[config.mk]
export PLATFORM = asap7
export DESIGN_NAME = alu_seq
export DESIGN_NICKNAME = d
export VERILOG_FILES = /design/src/rtl/alu_seq.sv
export SDC_FILE = /design/constraint.sdc
export NUM_CORES = 1
export LEC_CHECK = 0
export BUFFER_PORTS_ARGS = -buffer_cell BUFx4_ASAP7_75t_R
export CAP_MARGIN = 40
export CORE_UTILIZATION = 35
export CORNER = TC
export DETAILED_ROUTE_END_ITERATION = 6
export GPL_TIMING_DRIVEN = 0
export PLACE_DENSITY = 0.52
export SLEW_MARGIN = 10
export SYNTH_ARGS = -nofsm -noshare
export SYNTH_HDL_FRONTEND = slang
export SYNTH_SLANG_ARGS = --single-unit
[constraint.sdc]
# times in ps, capacitances in fF
create_clock -name i_clk -period 621 [get_ports i_clk]
set_input_delay 93.15 -clock i_clk [delete_from_list [all_inputs] [get_ports i_clk]]
set_output_delay 93.15 -clock i_clk [all_outputs]
set_load 1 [all_outputs]
[src/rtl/alu_seq.sv]
// Registered ALU with valid/ready input handshake, carry-chained add/subtract
// and a multi-cycle shift-add unsigned multiply.
module alu_seq #(
    parameter int unsigned WIDTH = 8
) (
    input  logic             i_clk,
    input  logic             i_rst_n,
    input  logic             i_valid,
    output logic             o_ready,
    input  logic             i_flush,
    input  logic [3:0]       i_opcode,
    input  logic [WIDTH-1:0] i_oper1,
    input  logic [WIDTH-1:0] i_oper2,
    output logic             o_valid,
    output logic [WIDTH-1:0] o_res,
    output logic [WIDTH-1:0] o_res_hi,
    output logic [2:0]       o_status
);

    localparam int unsigned CW = $clog2(WIDTH) + 1;

    localparam logic [0:0] ST_IDLE = 1'b0;
    localparam logic [0:0] ST_MUL  = 1'b1;

    localparam logic [3:0] OP_ZEROW = 4'd0;
    localparam logic [3:0] OP_BNOTW = 4'd1;
    localparam logic [3:0] OP_NEGTW = 4'd2;
    localparam logic [3:0] OP_INCRW = 4'd3;
    localparam logic [3:0] OP_DECRW = 4'd4;
    localparam logic [3:0] OP_ANDWP = 4'd5;
    localparam logic [3:0] OP_IORWP = 4'd6;
    localparam logic [3:0] OP_XORWP = 4'd7;
    localparam logic [3:0] OP_ADDWP = 4'd8;
    localparam logic [3:0] OP_SUBWP = 4'd9;
    localparam logic [3:0] OP_CMPWP = 4'd10;
    localparam logic [3:0] OP_SHFLW = 4'd11;
    localparam logic [3:0] OP_SHFRW = 4'd12;
    localparam logic [3:0] OP_ADCWP = 4'd13;
    localparam logic [3:0] OP_SBCWP = 4'd14;
    localparam logic [3:0] OP_MULWP = 4'd15;

    logic [0:0]         state_q, state_d;
    logic [2*WIDTH-1:0] mcand_q, mcand_d;
    logic [WIDTH-1:0]   mplier_q, mplier_d;
    logic [2*WIDTH-1:0] acc_q, acc_d;
    logic [CW-1:0]      cnt_q, cnt_d;
    logic [WIDTH-1:0]   res_q, res_d;
    logic [WIDTH-1:0]   res_hi_q, res_hi_d;
    logic [2:0]         status_q, status_d;
    logic               valid_q, valid_d;

    logic [WIDTH-1:0]   sc_res;
    logic               sc_c;
    logic [WIDTH:0]     ext_a, ext_b, ext_cin, wide;
    logic [2*WIDTH-1:0] acc_step;

    assign ext_a   = {1'b0, i_oper1};
    assign ext_b   = {1'b0, i_oper2};
    // Carry-in is the C flag of the last completed op.
    assign ext_cin = {{WIDTH{1'b0}}, status_q[2]};

    always_comb begin
        sc_res = '0;
        sc_c   = 1'b0;
        wide   = '0;
        case (i_opcode)
            OP_ZEROW: sc_res = '0;
            OP_BNOTW: sc_res = ~i_oper1;
            OP_NEGTW: sc_res = '0 - i_oper1;
            OP_INCRW: sc_res = i_oper1 + WIDTH'(1);
            OP_DECRW: sc_res = i_oper1 - WIDTH'(1);
            OP_ANDWP: sc_res = i_oper1 & i_oper2;
            OP_IORWP: sc_res = i_oper1 | i_oper2;
            OP_XORWP: sc_res = i_oper1 ^ i_oper2;
            OP_ADDWP: begin
                wide   = ext_a + ext_b;
                sc_res = wide[WIDTH-1:0];
                sc_c   = wide[WIDTH];
            end
            OP_SUBWP: begin
                wide   = ext_a - ext_b;
                sc_res = wide[WIDTH-1:0];
                sc_c   = wide[WIDTH];
            end
            OP_CMPWP: begin
                if ($signed(i_oper1) > $signed(i_oper2)) begin
                    sc_res = WIDTH'(1);
                end else if ($signed(i_oper1) < $signed(i_oper2)) begin
                    sc_res = '1;
                end else begin
                    sc_res = '0;
                end
            end
            OP_SHFLW: sc_res = (i_oper2 >= WIDTH'(WIDTH)) ? '0 : (i_oper1 << i_oper2);
            OP_SHFRW: sc_res = (i_oper2 >= WIDTH'(WIDTH)) ? '0 : (i_oper1 >> i_oper2);
            OP_ADCWP: begin
                wide   = ext_a + ext_b + ext_cin;
                sc_res = wide[WIDTH-1:0];
                sc_c   = wide[WIDTH];
            end
            OP_SBCWP: begin
                wide   = ext_a - ext_b - ext_cin;
                sc_res = wide[WIDTH-1:0];
                sc_c   = wide[WIDTH];
            end
            default: sc_res = '0;
        endcase
    end

    assign acc_step = acc_q + (mplier_q[0] ? mcand_q : '0);

    always_comb begin
        state_d  = state_q;
        mcand_d  = mcand_q;
        mplier_d = mplier_q;
        acc_d    = acc_q;
        cnt_d    = cnt_q;
        res_d    = res_q;
        res_hi_d = res_hi_q;
        status_d = status_q;
        valid_d  = 1'b0;
        case (state_q)
            ST_IDLE: begin
                if (i_valid) begin
                    if (i_opcode == OP_MULWP) begin
                        state_d  = ST_MUL;
                        mcand_d  = {{WIDTH{1'b0}}, i_oper1};
                        mplier_d = i_oper2;
                        acc_d    = '0;
                        cnt_d    = '0;
                    end else begin
                        res_d    = sc_res;
                        res_hi_d = '0;
                        status_d = {sc_c, sc_res[WIDTH-1], (sc_res == '0)};
                        valid_d  = 1'b1;
                    end
                end
            end
            ST_MUL: begin
                if (i_flush) begin
                    state_d = ST_IDLE;
                end else begin
                    acc_d    = acc_step;
                    mcand_d  = mcand_q << 1;
                    mplier_d = mplier_q >> 1;
                    cnt_d    = cnt_q + CW'(1);
                    if (cnt_q == CW'(WIDTH - 1)) begin
                        state_d  = ST_IDLE;
                        res_d    = acc_step[WIDTH-1:0];
                        res_hi_d = acc_step[2*WIDTH-1:WIDTH];
                        status_d = {(acc_step[2*WIDTH-1:WIDTH] != '0), acc_step[WIDTH-1],
                                    (acc_step[WIDTH-1:0] == '0)};
                        valid_d  = 1'b1;
                    end
                end
            end
            default: state_d = ST_IDLE;
        endcase
    end

    always_ff @(posedge i_clk or negedge i_rst_n) begin
        if (!i_rst_n) begin
            state_q  <= ST_IDLE;
            mcand_q  <= '0;
            mplier_q <= '0;
            acc_q    <= '0;
            cnt_q    <= '0;
            res_q    <= '0;
            res_hi_q <= '0;
            status_q <= '0;
            valid_q  <= 1'b0;
        end else begin
            state_q  <= state_d;
            mcand_q  <= mcand_d;
            mplier_q <= mplier_d;
            acc_q    <= acc_d;
            cnt_q    <= cnt_d;
            res_q    <= res_d;
            res_hi_q <= res_hi_d;
            status_q <= status_d;
            valid_q  <= valid_d;
        end
    end

    assign o_ready  = (state_q == ST_IDLE);
    assign o_valid  = valid_q;
    assign o_res    = res_q;
    assign o_res_hi = res_hi_q;
    assign o_status = status_q;

endmodule

==> results of run 1 <==
[layout by cell type, fill, tap and decap left out, types with 3 or more instances in the layout]
cell | synthesis | final
AO31x2 | 7 | 7
INVx1 | 75 | 75
NAND2x1 | 26 | 26
AND3x1 | 43 | 43
OAI22x1 | 6 | 6
BUFx4 | 0 | 48
OR4x1 | 20 | 20
NAND3x1 | 9 | 9
AO221x1 | 40 | 40
BUFx6f | 3 | 3
TIEHIx1 | 1 | 64
OR2x2 | 45 | 45
AND4x1 | 13 | 13
OR3x1 | 57 | 57
BUFx2 | 65 | 65
XNOR2x2 | 48 | 48
AOI22x1 | 4 | 4
OA211x2 | 29 | 29
OAI21x1 | 31 | 31
AO21x1 | 64 | 64
OA21x2 | 36 | 36
AO211x2 | 4 | 4
XOR2x2 | 10 | 10
MAJx2 | 11 | 11
BUFx3 | 5 | 5
DFFASRHQNx1 | 64 | 64
INVx2 | 3 | 3
NOR2x1 | 27 | 27
OR5x1 | 6 | 6
AO32x1 | 19 | 19
AOI21x1 | 24 | 24
OA31x2 | 6 | 6
OA22x2 | 5 | 5
AND2x2 | 38 | 38
AO22x1 | 10 | 10
AO33x2 | 5 | 5
FAx1 | 4 | 4
[worst max-delay path by stage]
stage	slack (ps)	cells past startpoint	end	start
after CTS	51	15	o_status[0]	i_oper2[1]
after global routing	37	15	o_status[0]	i_oper2[1]
after floorplan	63	14	o_status[0]	i_oper1[0]
final	40	15	o_status[0]	i_oper2[1]
after global placement	-21	15	o_status[0]	i_oper2[1]
after detailed placement	-22	15	o_status[0]	i_oper2[1]
[final cells by class]
cell class,instances,area share
Inverter,78,0.0288
Clock buffer,13,0.0140
Tap cell,128,0.0312
Tie cell,64,0.0234
Buffer,73,0.0468
Sequential cell,64,0.202
Clock inverter,3,0.00207
Multi-Input combinational cell,654,0.618
Timing Repair Buffer,39,0.0332
[layer usage]
layer  vias to the layer above  share of wire  track usage
M2                        5213           0.42        0.252
M3                         675           0.46        0.182
M4                          48           0.10       0.0213
M6                           0              0            0
M5                           0          0.017       0.0156
M7                           -              0            0
M1                        3327              -            -
[metrics by stage]
step | cell area (um^2) | cells
after floorplan | 110 | 933
after global placement | 118 | 1100
after detailed placement | 118 | 1100
after CTS | 120 | 1116
after global routing | 120 | 1116
final | 120 | 1116
[synthesized netlist by cell type (all sizes together) (20+ instances only)]
cell,count
OR2,45
OA211,29
NAND2,26
AO221,40
OAI21,31
AND2,38
OA21,36
XNOR2,50
OR4,20
OR3,57
NOR2,27
BUF,73
AOI21,24
AO21,64
AND3,43
INV,78
DFFASRHQN,64
[sequential cells by signal, summed over array words and instances, names as in the netlist]
| name | flops |
|---|---|
| o_valid | 1 |
| o_res | 7 |
| mplier_q | 8 |
| mcand_q | 16 |
| acc_q | 16 |
| cnt_q | 4 |
| o_res_hi | 8 |
| state_q | 1 |
| o_status | 3 |
[worst max-delay path: cells and delay by family]
kind | cells | cell delay (ps)
fa+ha+maj | 1 | 36
simple gates | 5 | 197
xor+xnor | 1 | 49
buf+inv | 5 | 160
compound gates | 3 | 79
[power by group]
part	total [W]	switching, W	internal (W)	leakage (nW)
combinational	0.000440	0.000220	0.000221	77.8
clock	0.000100	0.0000480	0.0000522	2.45
sequential	0.000182	0.0000365	0.000145	10.6
[logic make-up (layout without fill, tap and decap cells)]
group / after synthesis / in the layout
xor gates and xnor gates: 60 / 60
DFF: 64 / 64
adders and majority gates: 15 / 15
and+or+nand+nor: 286 / 286
buffers and inverters: 151 / 206
other: 1 / 64
AOI/OAI and AO/OA: 293 / 293
==> run_summary.xml, run 1 <==
<?xml version="1.0" encoding="UTF-8"?>
<metrics>
  <group name="timing">
    <metric name="final.setup.tns" unit="ps">0</metric>
    <metric name="final.period_utilization" unit="">0.935</metric>
    <metric name="finalMaxSlewViolations" unit="">0</metric>
    <metric name="clock-skew-final" unit="ps">5.74</metric>
    <metric name="finalCriticalPeriod" unit="ps">581</metric>
    <metric name="max_slew.worst_pin.slew" unit="ps">200</metric>
    <metric name="timing.hold.ws" unit="ps">53.5</metric>
    <metric name="post-route-worst-setup-slack" unit="ps">40.2</metric>
    <metric name="relative_slew_slack" unit="">0.374</metric>
    <metric name="finalHoldViolations" unit="">0</metric>
    <metric name="finalSetupViolCount" unit="">0</metric>
    <metric name="fmaxAchievable" unit="MHz">1720</metric>
    <metric name="grt_setup_unrepaired" unit="">no</metric>
  </group>
  <group name="critical_path">
    <metric name="worst_r2r_endpoint" unit="">o_status[0]</metric>
    <metric name="timing.reg2reg.setup_slack" unit="ps">163</metric>
    <metric name="max_stage_delay" unit="ps">49</metric>
    <metric name="critPathSlowestCell" unit="">XNOR2x2</metric>
    <metric name="worst-r2r-cell-count" unit="">12</metric>
    <metric name="setup.worst_path.end_class" unit="">register</metric>
    <metric name="cp.arrival" unit="ps">624</metric>
    <metric name="timing_worst_setup_path_type" unit="">in -&gt; reg</metric>
    <metric name="crit_path_frequent_cell" unit="">BUFx2</metric>
    <metric name="path_cells" unit="">BUFx4, BUFx2, INVx1, BUFx2, BUFx2, FAx1, XNOR2x2, OR3x1, OR2x2, AO21x1, AO33x2, OR3x1, OR5x1, OR4x1, AOI22x1</metric>
    <metric name="crit_start_category" unit="">input pin</metric>
    <metric name="crit-reg2reg-launch" unit="">mplier_q[0]</metric>
    <metric name="cp_max_fo" unit="">10</metric>
    <metric name="worstPathRequired" unit="ps">664</metric>
  </group>
  <group name="placed_design">
    <metric name="place_congestion" unit="">0.615</metric>
    <metric name="port_buffers" unit="">39</metric>
    <metric name="dp_hpwl" unit="mm">2.40</metric>
    <metric name="placement.setup.worst_slack" unit="ps">-22.3</metric>
  </group>
  <group name="clock_tree">
    <metric name="clock_root_buffer_master" unit="">BUFx4</metric>
    <metric name="clock_latency" unit="ps">65</metric>
    <metric name="post_cts_resized" unit="">0</metric>
    <metric name="cts-hold-fix-buffers" unit="">0</metric>
    <metric name="h_tree_levels" unit="">3</metric>
    <metric name="cts_inserted_buffers" unit="">9</metric>
    <metric name="clock_sink_count" unit="">64</metric>
    <metric name="clock_path_buffers" unit="">2</metric>
    <metric name="cts.repair_timing.setup_buffer_count" unit="">0</metric>
    <metric name="cts_tree" unit="">done</metric>
    <metric name="cts.clk_slew.worst_paths" unit="ps">24</metric>
  </group>
  <group name="logic_synthesis">
    <metric name="count_of_different_cell_masters_after_synthesis" unit="">40</metric>
    <metric name="synthesis.area_per_instance" unit="um^2">0.123</metric>
    <metric name="synth_top_cell_area_share" unit="">0.226</metric>
    <metric name="yosys.area.top_type" unit="">DFFASRHQNx1</metric>
    <metric name="share_of_async_settable_or_async_resettable_flops_after_synthesis" unit="">1.00</metric>
    <metric name="synth_sequential_area_ratio" unit="">0.226</metric>
    <metric name="synth.area.top_cells" unit="">DFFASRHQNx1 23%, XNOR2x2 7.2%, AO221x1 5.4%</metric>
    <metric name="synth.ff_latch_count" unit="">64</metric>
    <metric name="fraction_of_the_mapped_netlist_area_in_compound_gates" unit="">0.333</metric>
    <metric name="post_synth_and_or_nand_nor_area_fraction" unit="">0.246</metric>
    <metric name="synth-xor-area-share" unit="">0.0898</metric>
    <metric name="netlist_instances" unit="">870</metric>
    <metric name="synth-warning-count" unit="">1</metric>
    <metric name="synthesized_cell_area" unit="um^2">107</metric>
    <metric name="synth-main-ff-cell" unit="">DFFASRHQNx1</metric>
    <metric name="synthAdderAreaFrac" unit="">0.0210</metric>
    <metric name="synth_comb_area_leader" unit="">compound AO/OA/AOI/OAI gates</metric>
  </group>
  <group name="route">
    <metric name="drt-total-wl" unit="mm">3.10</metric>
    <metric name="first_iter_violations" unit="">309</metric>
    <metric name="wl_m3" unit="mm">1.42</metric>
    <metric name="vias_per_cell" unit="">8.30</metric>
    <metric name="wl_per_cell" unit="um">2.78</metric>
    <metric name="m4_wirelength" unit="um">323</metric>
    <metric name="drt_pre_antenna_iters" unit="">5</metric>
    <metric name="drtAntennaViolNets" unit="">0</metric>
    <metric name="drc" unit="">0</metric>
    <metric name="vias_after_detailed_routing" unit="">9263</metric>
    <metric name="wl_m2" unit="mm">1.30</metric>
  </group>
  <group name="die">
    <metric name="coreArea" unit="um^2">301</metric>
    <metric name="die_width" unit="um">19.5</metric>
    <metric name="initial_utilization" unit="">0.356</metric>
    <metric name="io_pins" unit="">45</metric>
    <metric name="die_h" unit="um">19.5</metric>
    <metric name="floorplan.rows" unit="">64</metric>
    <metric name="design.die.area" unit="um^2">381</metric>
  </group>
  <group name="cells_and_area">
    <metric name="layout-drive-gt1-share" unit="">0.382</metric>
    <metric name="area_growth" unit="%">11.5</metric>
    <metric name="footprint_of_the_multi_input_gates" unit="um^2">74.1</metric>
    <metric name="area_occupied_by_registers" unit="um^2">24.3</metric>
    <metric name="layout.core_utilization" unit="">0.398</metric>
    <metric name="n_antenna_cell" unit="">0</metric>
    <metric name="fill_cells" unit="">1590</metric>
    <metric name="final_net_count" unit="">1011</metric>
  </group>
  <group name="global_route">
    <metric name="grt_pass1_vias" unit="">7861</metric>
    <metric name="grt_start_max_net_pins" unit="">65</metric>
    <metric name="overflow_left_after_global_routing" unit="">0</metric>
    <metric name="global_route_wire_length_before_repair" unit="mm">4.60</metric>
    <metric name="grtUsageTotal" unit="">0.0966</metric>
  </group>
  <group name="power">
    <metric name="power.density_cell_area" unit="nW/um^2">6030</metric>
    <metric name="p_leak" unit="nW">90.8</metric>
    <metric name="vdd_ir_drop_max" unit="mV">1.81</metric>
    <metric name="finalPower" unit="W">0.000722</metric>
  </group>
  <group name="job">
    <metric name="max_cap_violations" unit="">0</metric>
  </group>
  <group name="worst_hold_path">
    <metric name="min_path_type" unit="">in -&gt; async</metric>
  </group>
  <group name="status">
    <metric name="outcome" unit="">completed</metric>
  </group>
</metrics>
(Power assumes the default switching activity.)
==> inputs of run 2 (changes only) <==
--- a/config.mk
+++ b/config.mk
@@ -5,13 +5,16 @@
 export SDC_FILE = /design/constraint.sdc
 export NUM_CORES = 1
 export LEC_CHECK = 0
+export ABC_AREA = 1
 export BUFFER_PORTS_ARGS = -buffer_cell BUFx4_ASAP7_75t_R
 export CAP_MARGIN = 40
 export CORE_UTILIZATION = 35
 export CORNER = TC
+export CTS_BUF_LIST = BUFx8_ASAP7_75t_R
 export DETAILED_ROUTE_END_ITERATION = 6
 export GPL_TIMING_DRIVEN = 0
 export PLACE_DENSITY = 0.52
+export RECOVER_POWER = 100
 export SLEW_MARGIN = 10
 export SYNTH_ARGS = -nofsm -noshare
 export SYNTH_HDL_FRONTEND = slang
==> run_summary.xml, run 2 <==
<?xml version="1.0" encoding="UTF-8"?>
<metrics>
  <group name="logic_synthesis">
    <metric name="netlist_top_cells_count" unit="">160 x NOR2x1, 134 x INVx1, 133 x NAND2x1</metric>
    <metric name="synth.ff_latch_count" unit="">64</metric>
    <metric name="netlist_instances" unit="">1009</metric>
    <metric name="synth_top_cell_area_share" unit="">0.208</metric>
    <metric name="synth-main-ff-cell" unit="">DFFASRHQNx1</metric>
    <metric name="yosys.area.top_type" unit="">DFFASRHQNx1</metric>
    <metric name="synthesis.area_per_instance" unit="um^2">0.115</metric>
    <metric name="synth.area.top_cells" unit="">DFFASRHQNx1 21%, NOR2x1 12%, NAND2x1 10%</metric>
    <metric name="count_of_different_cell_masters_after_synthesis" unit="">49</metric>
    <metric name="synthesized_cell_area" unit="um^2">116</metric>
    <metric name="synth.most_common_cell" unit="">NOR2x1</metric>
    <metric name="synth_sequential_area_ratio" unit="">0.208</metric>
    <metric name="synth-warning-count" unit="">1</metric>
    <metric name="share_of_async_settable_or_async_resettable_flops_after_synthesis" unit="">1.00</metric>
  </group>
  <group name="power">
    <metric name="vdd_ir_drop_max" unit="mV">1.62</metric>
    <metric name="power.density_cell_area" unit="nW/um^2">4320</metric>
    <metric name="p_leak" unit="nW">96.0</metric>
  </group>
  <group name="global_route">
    <metric name="global_route_wire_length_before_repair" unit="mm">4.42</metric>
    <metric name="grt_start_max_net_pins" unit="">65</metric>
    <metric name="overflow_left_after_global_routing" unit="">0</metric>
    <metric name="grt_pass1_vias" unit="">7811</metric>
    <metric name="grtUsageTotal" unit="">0.0874</metric>
  </group>
  <group name="clock_tree">
    <metric name="clock_sink_count" unit="">64</metric>
    <metric name="clock_path_buffers" unit="">2</metric>
    <metric name="cts-hold-fix-buffers" unit="">0</metric>
    <metric name="cts.clk_slew.worst_paths" unit="ps">17</metric>
    <metric name="h_tree_levels" unit="">3</metric>
    <metric name="post_cts_resized" unit="">0</metric>
    <metric name="clock_root_buffer_master" unit="">BUFx8</metric>
    <metric name="cts_inserted_buffers" unit="">9</metric>
    <metric name="clock_latency" unit="ps">55</metric>
    <metric name="cts_tree" unit="">done</metric>
    <metric name="cts.repair_timing.setup_buffer_count" unit="">0</metric>
  </group>
  <group name="route">
    <metric name="first_iter_violations" unit="">124</metric>
    <metric name="drt_pre_antenna_iters" unit="">4</metric>
    <metric name="drt-total-wl" unit="mm">2.92</metric>
    <metric name="vias_after_detailed_routing" unit="">8551</metric>
    <metric name="drtAntennaViolNets" unit="">0</metric>
    <metric name="drc" unit="">0</metric>
    <metric name="wl_per_cell" unit="um">2.33</metric>
    <metric name="vias_per_cell" unit="">6.81</metric>
  </group>
  <group name="cells_and_area">
    <metric name="final_net_count" unit="">1144</metric>
    <metric name="fill_cells" unit="">1801</metric>
    <metric name="n_antenna_cell" unit="">0</metric>
    <metric name="final_cell_mix" unit="">161 x NOR2x1, 135 x INVx1, 133 x NAND2x1, 92 x AO21x1, 68 x OAI21x1</metric>
    <metric name="area_growth" unit="%">10.3</metric>
    <metric name="finalInstanceArea" unit="um^2">128</metric>
    <metric name="mostFrequentLayoutCell" unit="">NOR2x1</metric>
    <metric name="area_occupied_by_registers" unit="um^2">24.3</metric>
    <metric name="layout-drive-gt1-share" unit="">0.216</metric>
    <metric name="footprint_of_the_multi_input_gates" unit="um^2">80.7</metric>
    <metric name="reg_top3" unit="">acc_q (16), mcand_q (16)</metric>
  </group>
  <group name="critical_path">
    <metric name="max_stage_delay" unit="ps">129</metric>
    <metric name="cp.arrival" unit="ps">571</metric>
    <metric name="timing.reg2reg.setup_slack" unit="ps">180</metric>
    <metric name="timing_worst_setup_path_type" unit="">in -&gt; reg</metric>
    <metric name="path_cells" unit="">BUFx4, BUFx2, XOR2x2, NOR2x1, AOI21x1, FAx1, AND2x2, AOI221x1, NAND2x1, NOR3x1, OAI21x1, NOR2x1, NAND2x1, NOR2x1, NAND3x1, AOI21x1</metric>
    <metric name="worst_r2r_endpoint" unit="">o_status[2]</metric>
    <metric name="setup.worst_path.end_class" unit="">register</metric>
    <metric name="crit_start_category" unit="">input pin</metric>
    <metric name="crit_path_frequent_cell" unit="">NOR2x1</metric>
    <metric name="crit-reg2reg-launch" unit="">mplier_q[0]</metric>
    <metric name="cp_max_fo" unit="">10</metric>
    <metric name="worstPathRequired" unit="ps">656</metric>
    <metric name="critPathSlowestCell" unit="">FAx1</metric>
    <metric name="worst-r2r-cell-count" unit="">15</metric>
  </group>
  <group name="placed_design">
    <metric name="dp_hpwl" unit="mm">2.42</metric>
    <metric name="port_buffers" unit="">33</metric>
    <metric name="placedInstanceArea" unit="um^2">126</metric>
    <metric name="place_congestion" unit="">0.628</metric>
  </group>
  <group name="timing">
    <metric name="finalCriticalPeriod" unit="ps">536</metric>
    <metric name="max_slew.worst_pin.slew" unit="ps">331</metric>
    <metric name="finalMaxSlewViolations" unit="">28</metric>
    <metric name="fmaxAchievable" unit="MHz">1870</metric>
    <metric name="clock-skew-final" unit="ps">3.54</metric>
    <metric name="finalSetupViolCount" unit="">0</metric>
    <metric name="finalHoldViolations" unit="">0</metric>
    <metric name="final.setup.tns" unit="ps">0</metric>
    <metric name="final.period_utilization" unit="">0.863</metric>
    <metric name="grt_setup_unrepaired" unit="">no</metric>
    <metric name="relative_slew_slack" unit="">-0.0330</metric>
  </group>
  <group name="die">
    <metric name="initial_utilization" unit="">0.354</metric>
    <metric name="coreArea" unit="um^2">329</metric>
    <metric name="design.die.area" unit="um^2">410</metric>
    <metric name="die_h" unit="um">20.2</metric>
    <metric name="die_width" unit="um">20.2</metric>
    <metric name="io_pins" unit="">45</metric>
    <metric name="floorplan.rows" unit="">67</metric>
  </group>
  <group name="worst_hold_path">
    <metric name="min_path_type" unit="">reg -&gt; reg</metric>
    <metric name="hold_path.startpoint" unit="">o_res[5]</metric>
    <metric name="hold_end" unit="">o_res[5]</metric>
    <metric name="worst_hold_path.num_cells" unit="">1</metric>
  </group>
  <group name="status">
    <metric name="outcome" unit="">finished, violations left</metric>
    <metric name="violations" unit="">max-slew violations</metric>
  </group>
  <group name="job">
    <metric name="max_cap_violations" unit="">0</metric>
  </group>
</metrics>
[run 2: cell count changes after synthesis, sizes merged, moves of 26 or more]
cell and delta:
NOR2 +144, NAND2 +120, INV +76, OR3 -51
AOI21 +40, AO221 -39, OR2 -39, XNOR2 -38
OAI21 +37, XOR2 +34, BUF -33, AO21 +28
AND3 -26, OA211 -26
[run 2: worst max-delay path by stage]
stage          startpoint           to  slack [ps]  depth (start not counted)
2_1_floorplan  i_oper2[2]     o_res[5]         120                         14
3_3_place_gp   i_oper1[1]  o_status[0]          51                         16
3_5_place_dp   i_oper1[1]  o_status[0]          45                         16
4_1_cts        i_oper1[1]  o_status[0]         105                         16
5_1_grt        i_oper1[1]  o_status[0]          74                         16
6_report       i_oper1[1]  o_status[0]          85                         16
[run 2: layout make-up]
cell class / count / share of cell area
Multi-Input combinational cell: 750 / 0.628
Sequential cell: 64 / 0.189
Inverter: 154 / 0.0558
Tap cell: 134 / 0.0304
Buffer: 40 / 0.0295
Timing Repair Buffer: 33 / 0.0260
Tie cell: 64 / 0.0218
Clock buffer: 9 / 0.0123
Clock inverter: 7 / 0.00682
[run 2: logic make-up (layout without fill, tap and decap cells)]
kind of cell             after synthesis  count (layout)  synth area share
XOR/XNOR                              56              56            0.0779
AO/OA/AOI/OAI                        271             271             0.252
other                                  1              64          0.000376
buffers and inverters                194             243            0.0978
AND/OR/NAND/NOR                      417             417             0.354
adder cells (fa/ha/maj)                6               6           0.00927
flip-flops                            64              64             0.208
[run 2: metrics by stage]
step	hold WS, ps	std cells	setup WS, ps	power (W)	util
final	55.9	1255	85.1	0.000555	0.390
after detailed placement	57.2	1239	45.3	0.000451	0.384
after floorplan	54.8	1072	120	0.000406	-
after global placement	57.4	1239	51.1	0.000450	0.384
after CTS	56.8	1255	105	0.000563	0.392
after global routing	58.9	1255	73.5	0.000578	0.390
[run 2: worst max-delay path, delay by kind of cell]
| family | cells | cell delay (ps) |
|---|---|---|
| compound gates | 4 | 67 |
| xor+xnor | 1 | 51 |
| fa+ha+maj | 1 | 129 |
| buf+inv | 2 | 67 |
| simple gates | 8 | 160 |
[run 2: routing by layer]
metal | routed length, um | track usage | vias to the layer above
M2 | 1300 | 0.220 | 4877
M3 | 1420 | 0.176 | 302
M1 | - | - | 3345
M7 | 0 | 0 | -
M6 | 0 | 0 | 0
M5 | 27 | 0.00925 | 0
M4 | 182 | 0.0169 | 27
[run 2: power by group]
part,internal [W],switching [W]
logic,0.000121,0.000171
clock network,0.0000556,0.0000558
registers,0.000132,0.0000206
==> inputs of run 3 (changes only) <==
--- a/config.mk
+++ b/config.mk
@@ -8,12 +8,12 @@
 export ABC_AREA = 1
 export BUFFER_PORTS_ARGS = -buffer_cell BUFx4_ASAP7_75t_R
 export CAP_MARGIN = 40
-export CORE_UTILIZATION = 35
+export CORE_UTILIZATION = 40
 export CORNER = TC
 export CTS_BUF_LIST = BUFx8_ASAP7_75t_R
 export DETAILED_ROUTE_END_ITERATION = 6
 export GPL_TIMING_DRIVEN = 0
-export PLACE_DENSITY = 0.52
+export PLACE_DENSITY = 0.57
 export RECOVER_POWER = 100
 export SLEW_MARGIN = 10
 export SYNTH_ARGS = -nofsm -noshare
==> constraint.sdc (replaced) <==
# times in ps, capacitances in fF
create_clock -name i_clk -period 621 [get_ports i_clk]
set_input_delay 31.05 -clock i_clk [delete_from_list [all_inputs] [get_ports i_clk]]
set_output_delay 31.05 -clock i_clk [all_outputs]
set_load 1 [all_outputs]
==> run_summary.xml, run 3 (synthesized netlist as in run 2, its figures left out) <==
<?xml version="1.0" encoding="UTF-8"?>
<metrics>
  <group name="critical_path">
    <metric name="cp_max_fo" unit="">10</metric>
    <metric name="crit_start_category" unit="">input pin</metric>
    <metric name="max_stage_delay" unit="ps">126</metric>
    <metric name="cp_buf_inv_count" unit="">2</metric>
    <metric name="cp.arrival" unit="ps">503</metric>
    <metric name="worstSetupStartpoint" unit="">i_oper1[1]</metric>
    <metric name="setup.worst_path.end_class" unit="">register</metric>
    <metric name="crit_family" unit="">simple AND/OR/NAND/NOR gates</metric>
    <metric name="crit_path_frequent_cell" unit="">NOR2x1</metric>
    <metric name="critPathSlowestCell" unit="">FAx1</metric>
    <metric name="worstPathRequired" unit="ps">655</metric>
    <metric name="path_cells" unit="">BUFx4, BUFx2, XOR2x2, NOR2x1, AOI21x1, FAx1, AND2x2, AOI221x1, NAND2x1, NOR3x1, OAI21x1, NOR2x1, NAND2x1, NOR2x1, NAND3x1, AOI21x1</metric>
    <metric name="timing_worst_setup_path_type" unit="">in -&gt; reg</metric>
    <metric name="crit-reg2reg-launch" unit="">mplier_q[0]</metric>
  </group>
  <group name="job">
    <metric name="max_cap_violations" unit="">0</metric>
  </group>
  <group name="timing">
    <metric name="finalHoldViolations" unit="">0</metric>
    <metric name="max_slew.worst_pin.slew" unit="ps">321</metric>
    <metric name="relative_slew_slack" unit="">-0.00229</metric>
    <metric name="post-route-worst-setup-slack" unit="ps">152</metric>
    <metric name="final.period_utilization" unit="">0.756</metric>
    <metric name="grt_setup_unrepaired" unit="">no</metric>
    <metric name="final.setup.tns" unit="ps">0</metric>
    <metric name="fmaxAchievable" unit="MHz">2130</metric>
    <metric name="clock-skew-final" unit="ps">4.06</metric>
    <metric name="finalCriticalPeriod" unit="ps">469</metric>
    <metric name="finalMaxSlewViolations" unit="">6</metric>
    <metric name="finalSetupViolCount" unit="">0</metric>
  </group>
  <group name="clock_tree">
    <metric name="h_tree_levels" unit="">3</metric>
    <metric name="clock_root_buffer_master" unit="">BUFx8</metric>
    <metric name="cts_inserted_buffers" unit="">9</metric>
    <metric name="cts_tree" unit="">done</metric>
    <metric name="cts.clk_slew.worst_paths" unit="ps">16</metric>
    <metric name="clock_latency" unit="ps">55</metric>
    <metric name="post_cts_resized" unit="">0</metric>
    <metric name="clock_path_buffers" unit="">2</metric>
    <metric name="clock_sink_count" unit="">64</metric>
  </group>
  <group name="cells_and_area">
    <metric name="layout.core_utilization" unit="">0.450</metric>
    <metric name="final_cell_mix" unit="">161 x NOR2x1, 135 x INVx1, 134 x NAND2x1, 92 x AO21x1, 68 x OAI21x1</metric>
    <metric name="layout.cells.non_filler" unit="">1246</metric>
    <metric name="fill_cells" unit="">1628</metric>
    <metric name="mostFrequentLayoutCell" unit="">NOR2x1</metric>
    <metric name="reg_top3" unit="">acc_q (16), mcand_q (16)</metric>
    <metric name="layout-drive-gt1-share" unit="">0.216</metric>
    <metric name="area_growth" unit="%">10.0</metric>
    <metric name="n_antenna_cell" unit="">0</metric>
    <metric name="final_net_count" unit="">1145</metric>
  </group>
  <group name="route">
    <metric name="wl_per_cell" unit="um">2.28</metric>
    <metric name="vias_per_cell" unit="">6.95</metric>
    <metric name="vias_after_detailed_routing" unit="">8654</metric>
    <metric name="drt_pre_antenna_iters" unit="">4</metric>
    <metric name="drtAntennaViolNets" unit="">0</metric>
    <metric name="drt-total-wl" unit="mm">2.84</metric>
    <metric name="drc" unit="">0</metric>
    <metric name="first_iter_violations" unit="">149</metric>
  </group>
  <group name="placed_design">
    <metric name="port_buffers" unit="">33</metric>
    <metric name="placement.setup.worst_slack" unit="ps">108</metric>
    <metric name="dpl.cell_count" unit="">1229</metric>
    <metric name="place_congestion" unit="">0.600</metric>
    <metric name="dp_hpwl" unit="mm">2.34</metric>
  </group>
  <group name="status">
    <metric name="outcome" unit="">finished, violations left</metric>
    <metric name="violations" unit="">max-slew violations</metric>
  </group>
  <group name="power">
    <metric name="p_leak" unit="nW">96.0</metric>
    <metric name="power.density_cell_area" unit="nW/um^2">4330</metric>
    <metric name="vdd_ir_drop_max" unit="mV">1.32</metric>
  </group>
  <group name="global_route">
    <metric name="grt_start_max_net_pins" unit="">65</metric>
    <metric name="globalRoutem4Util" unit="">0.0225</metric>
    <metric name="grtUsageTotal" unit="">0.0957</metric>
    <metric name="grtUsagem3" unit="">0.194</metric>
    <metric name="global_route_wire_length_before_repair" unit="mm">4.31</metric>
    <metric name="grt_pass1_vias" unit="">7711</metric>
    <metric name="overflow_left_after_global_routing" unit="">0</metric>
    <metric name="grtUsagem2" unit="">0.236</metric>
    <metric name="globalRoute.busiestLayer" unit="">M2</metric>
  </group>
  <group name="die">
    <metric name="die_width" unit="um">19.1</metric>
    <metric name="initial_utilization" unit="">0.409</metric>
    <metric name="design.die.area" unit="um^2">363</metric>
    <metric name="coreArea" unit="um^2">285</metric>
    <metric name="floorplan.rows" unit="">62</metric>
    <metric name="io_pins" unit="">45</metric>
    <metric name="die_h" unit="um">19.1</metric>
  </group>
  <group name="worst_hold_path">
    <metric name="min_path_type" unit="">in -&gt; reg</metric>
    <metric name="hold_path.startpoint" unit="">i_oper1[0]</metric>
  </group>
</metrics>
-- run 3: final cells by class --
| class | instances | area, um^2 | area share |
|---|---|---|---|
| buffer | 40 | 3.79 | 0.0296 |
| clock buffer | 9 | 1.57 | 0.0123 |
| clock inverter | 7 | 0.875 | 0.00683 |
| inverter | 154 | 7.16 | 0.0559 |
| multi-input combinational | 750 | 80.6 | 0.629 |
| sequential | 64 | 24.3 | 0.189 |
| tap | 124 | 3.62 | 0.0282 |
| tie | 64 | 2.80 | 0.0219 |
| timing repair buffer | 34 | 3.41 | 0.0266 |
-- run 3: through the flow --
stage	total power, W	hold slack (ps)	instance area (um^2)
after detailed placement	0.000451	59.2	126
after floorplan	0.000406	9.89	119
final	0.000555	6.46	128
after global placement	0.000450	58.0	126
after CTS	0.000562	4.56	129
after global routing	0.000576	5.28	128
-- run 3: timing repair --
item                      CTS  global route
hold buffers                0             1
setup buffers               0             0
hold endpoints to repair    0             3
-- run 3: metal layers --
| layer | wire length [um] | part of all wire |
|---|---|---|
| M4 | 211 | 0.074 |
| M6 | 0 | 0 |
| M5 | 28 | 0.0099 |
| M7 | 0 | 0 |
| M3 | 1400 | 0.49 |
| M2 | 1200 | 0.42 |
-- run 3: worst register-to-register path, stage delays in order, from the launching register on --
cell and delay [ps]:
DFFASRHQNx1 55, BUFx2 33, BUFx2 52, NOR2x1 36
NAND2x1 35, NAND2x2 19, NOR2x1 20, NAND2x1 13
OAI21x1 19, AOI21x1 17, OAI21x1 22, AOI21x1 18
XOR2x2 32, OR2x2 28, NAND2x1 12, OA21x2 23
-- run 3: final timing paths --
check                           depth (start not counted)  slack [ps]          end
worst max-delay path                                   16         152  o_status[0]
worst min register to register                          1          58     o_res[6]
worst min-delay path                                    2           6   mcand_q[0]
worst max register to register                         15         171  o_res_hi[5]
max in group asynchronous                               2         500  o_status[0]
min in group asynchronous                               2          40  mplier_q[5]
-- run 3: report_power, final --
group / switching, W / internal (W) / leakage, nW
clock network: 0.0000559 / 0.0000556 / 2.96
registers: 0.0000204 / 0.000132 / 10.2
logic: 0.000170 / 0.000121 / 82.8
total: 0.000247 / 0.000308 / 96.0
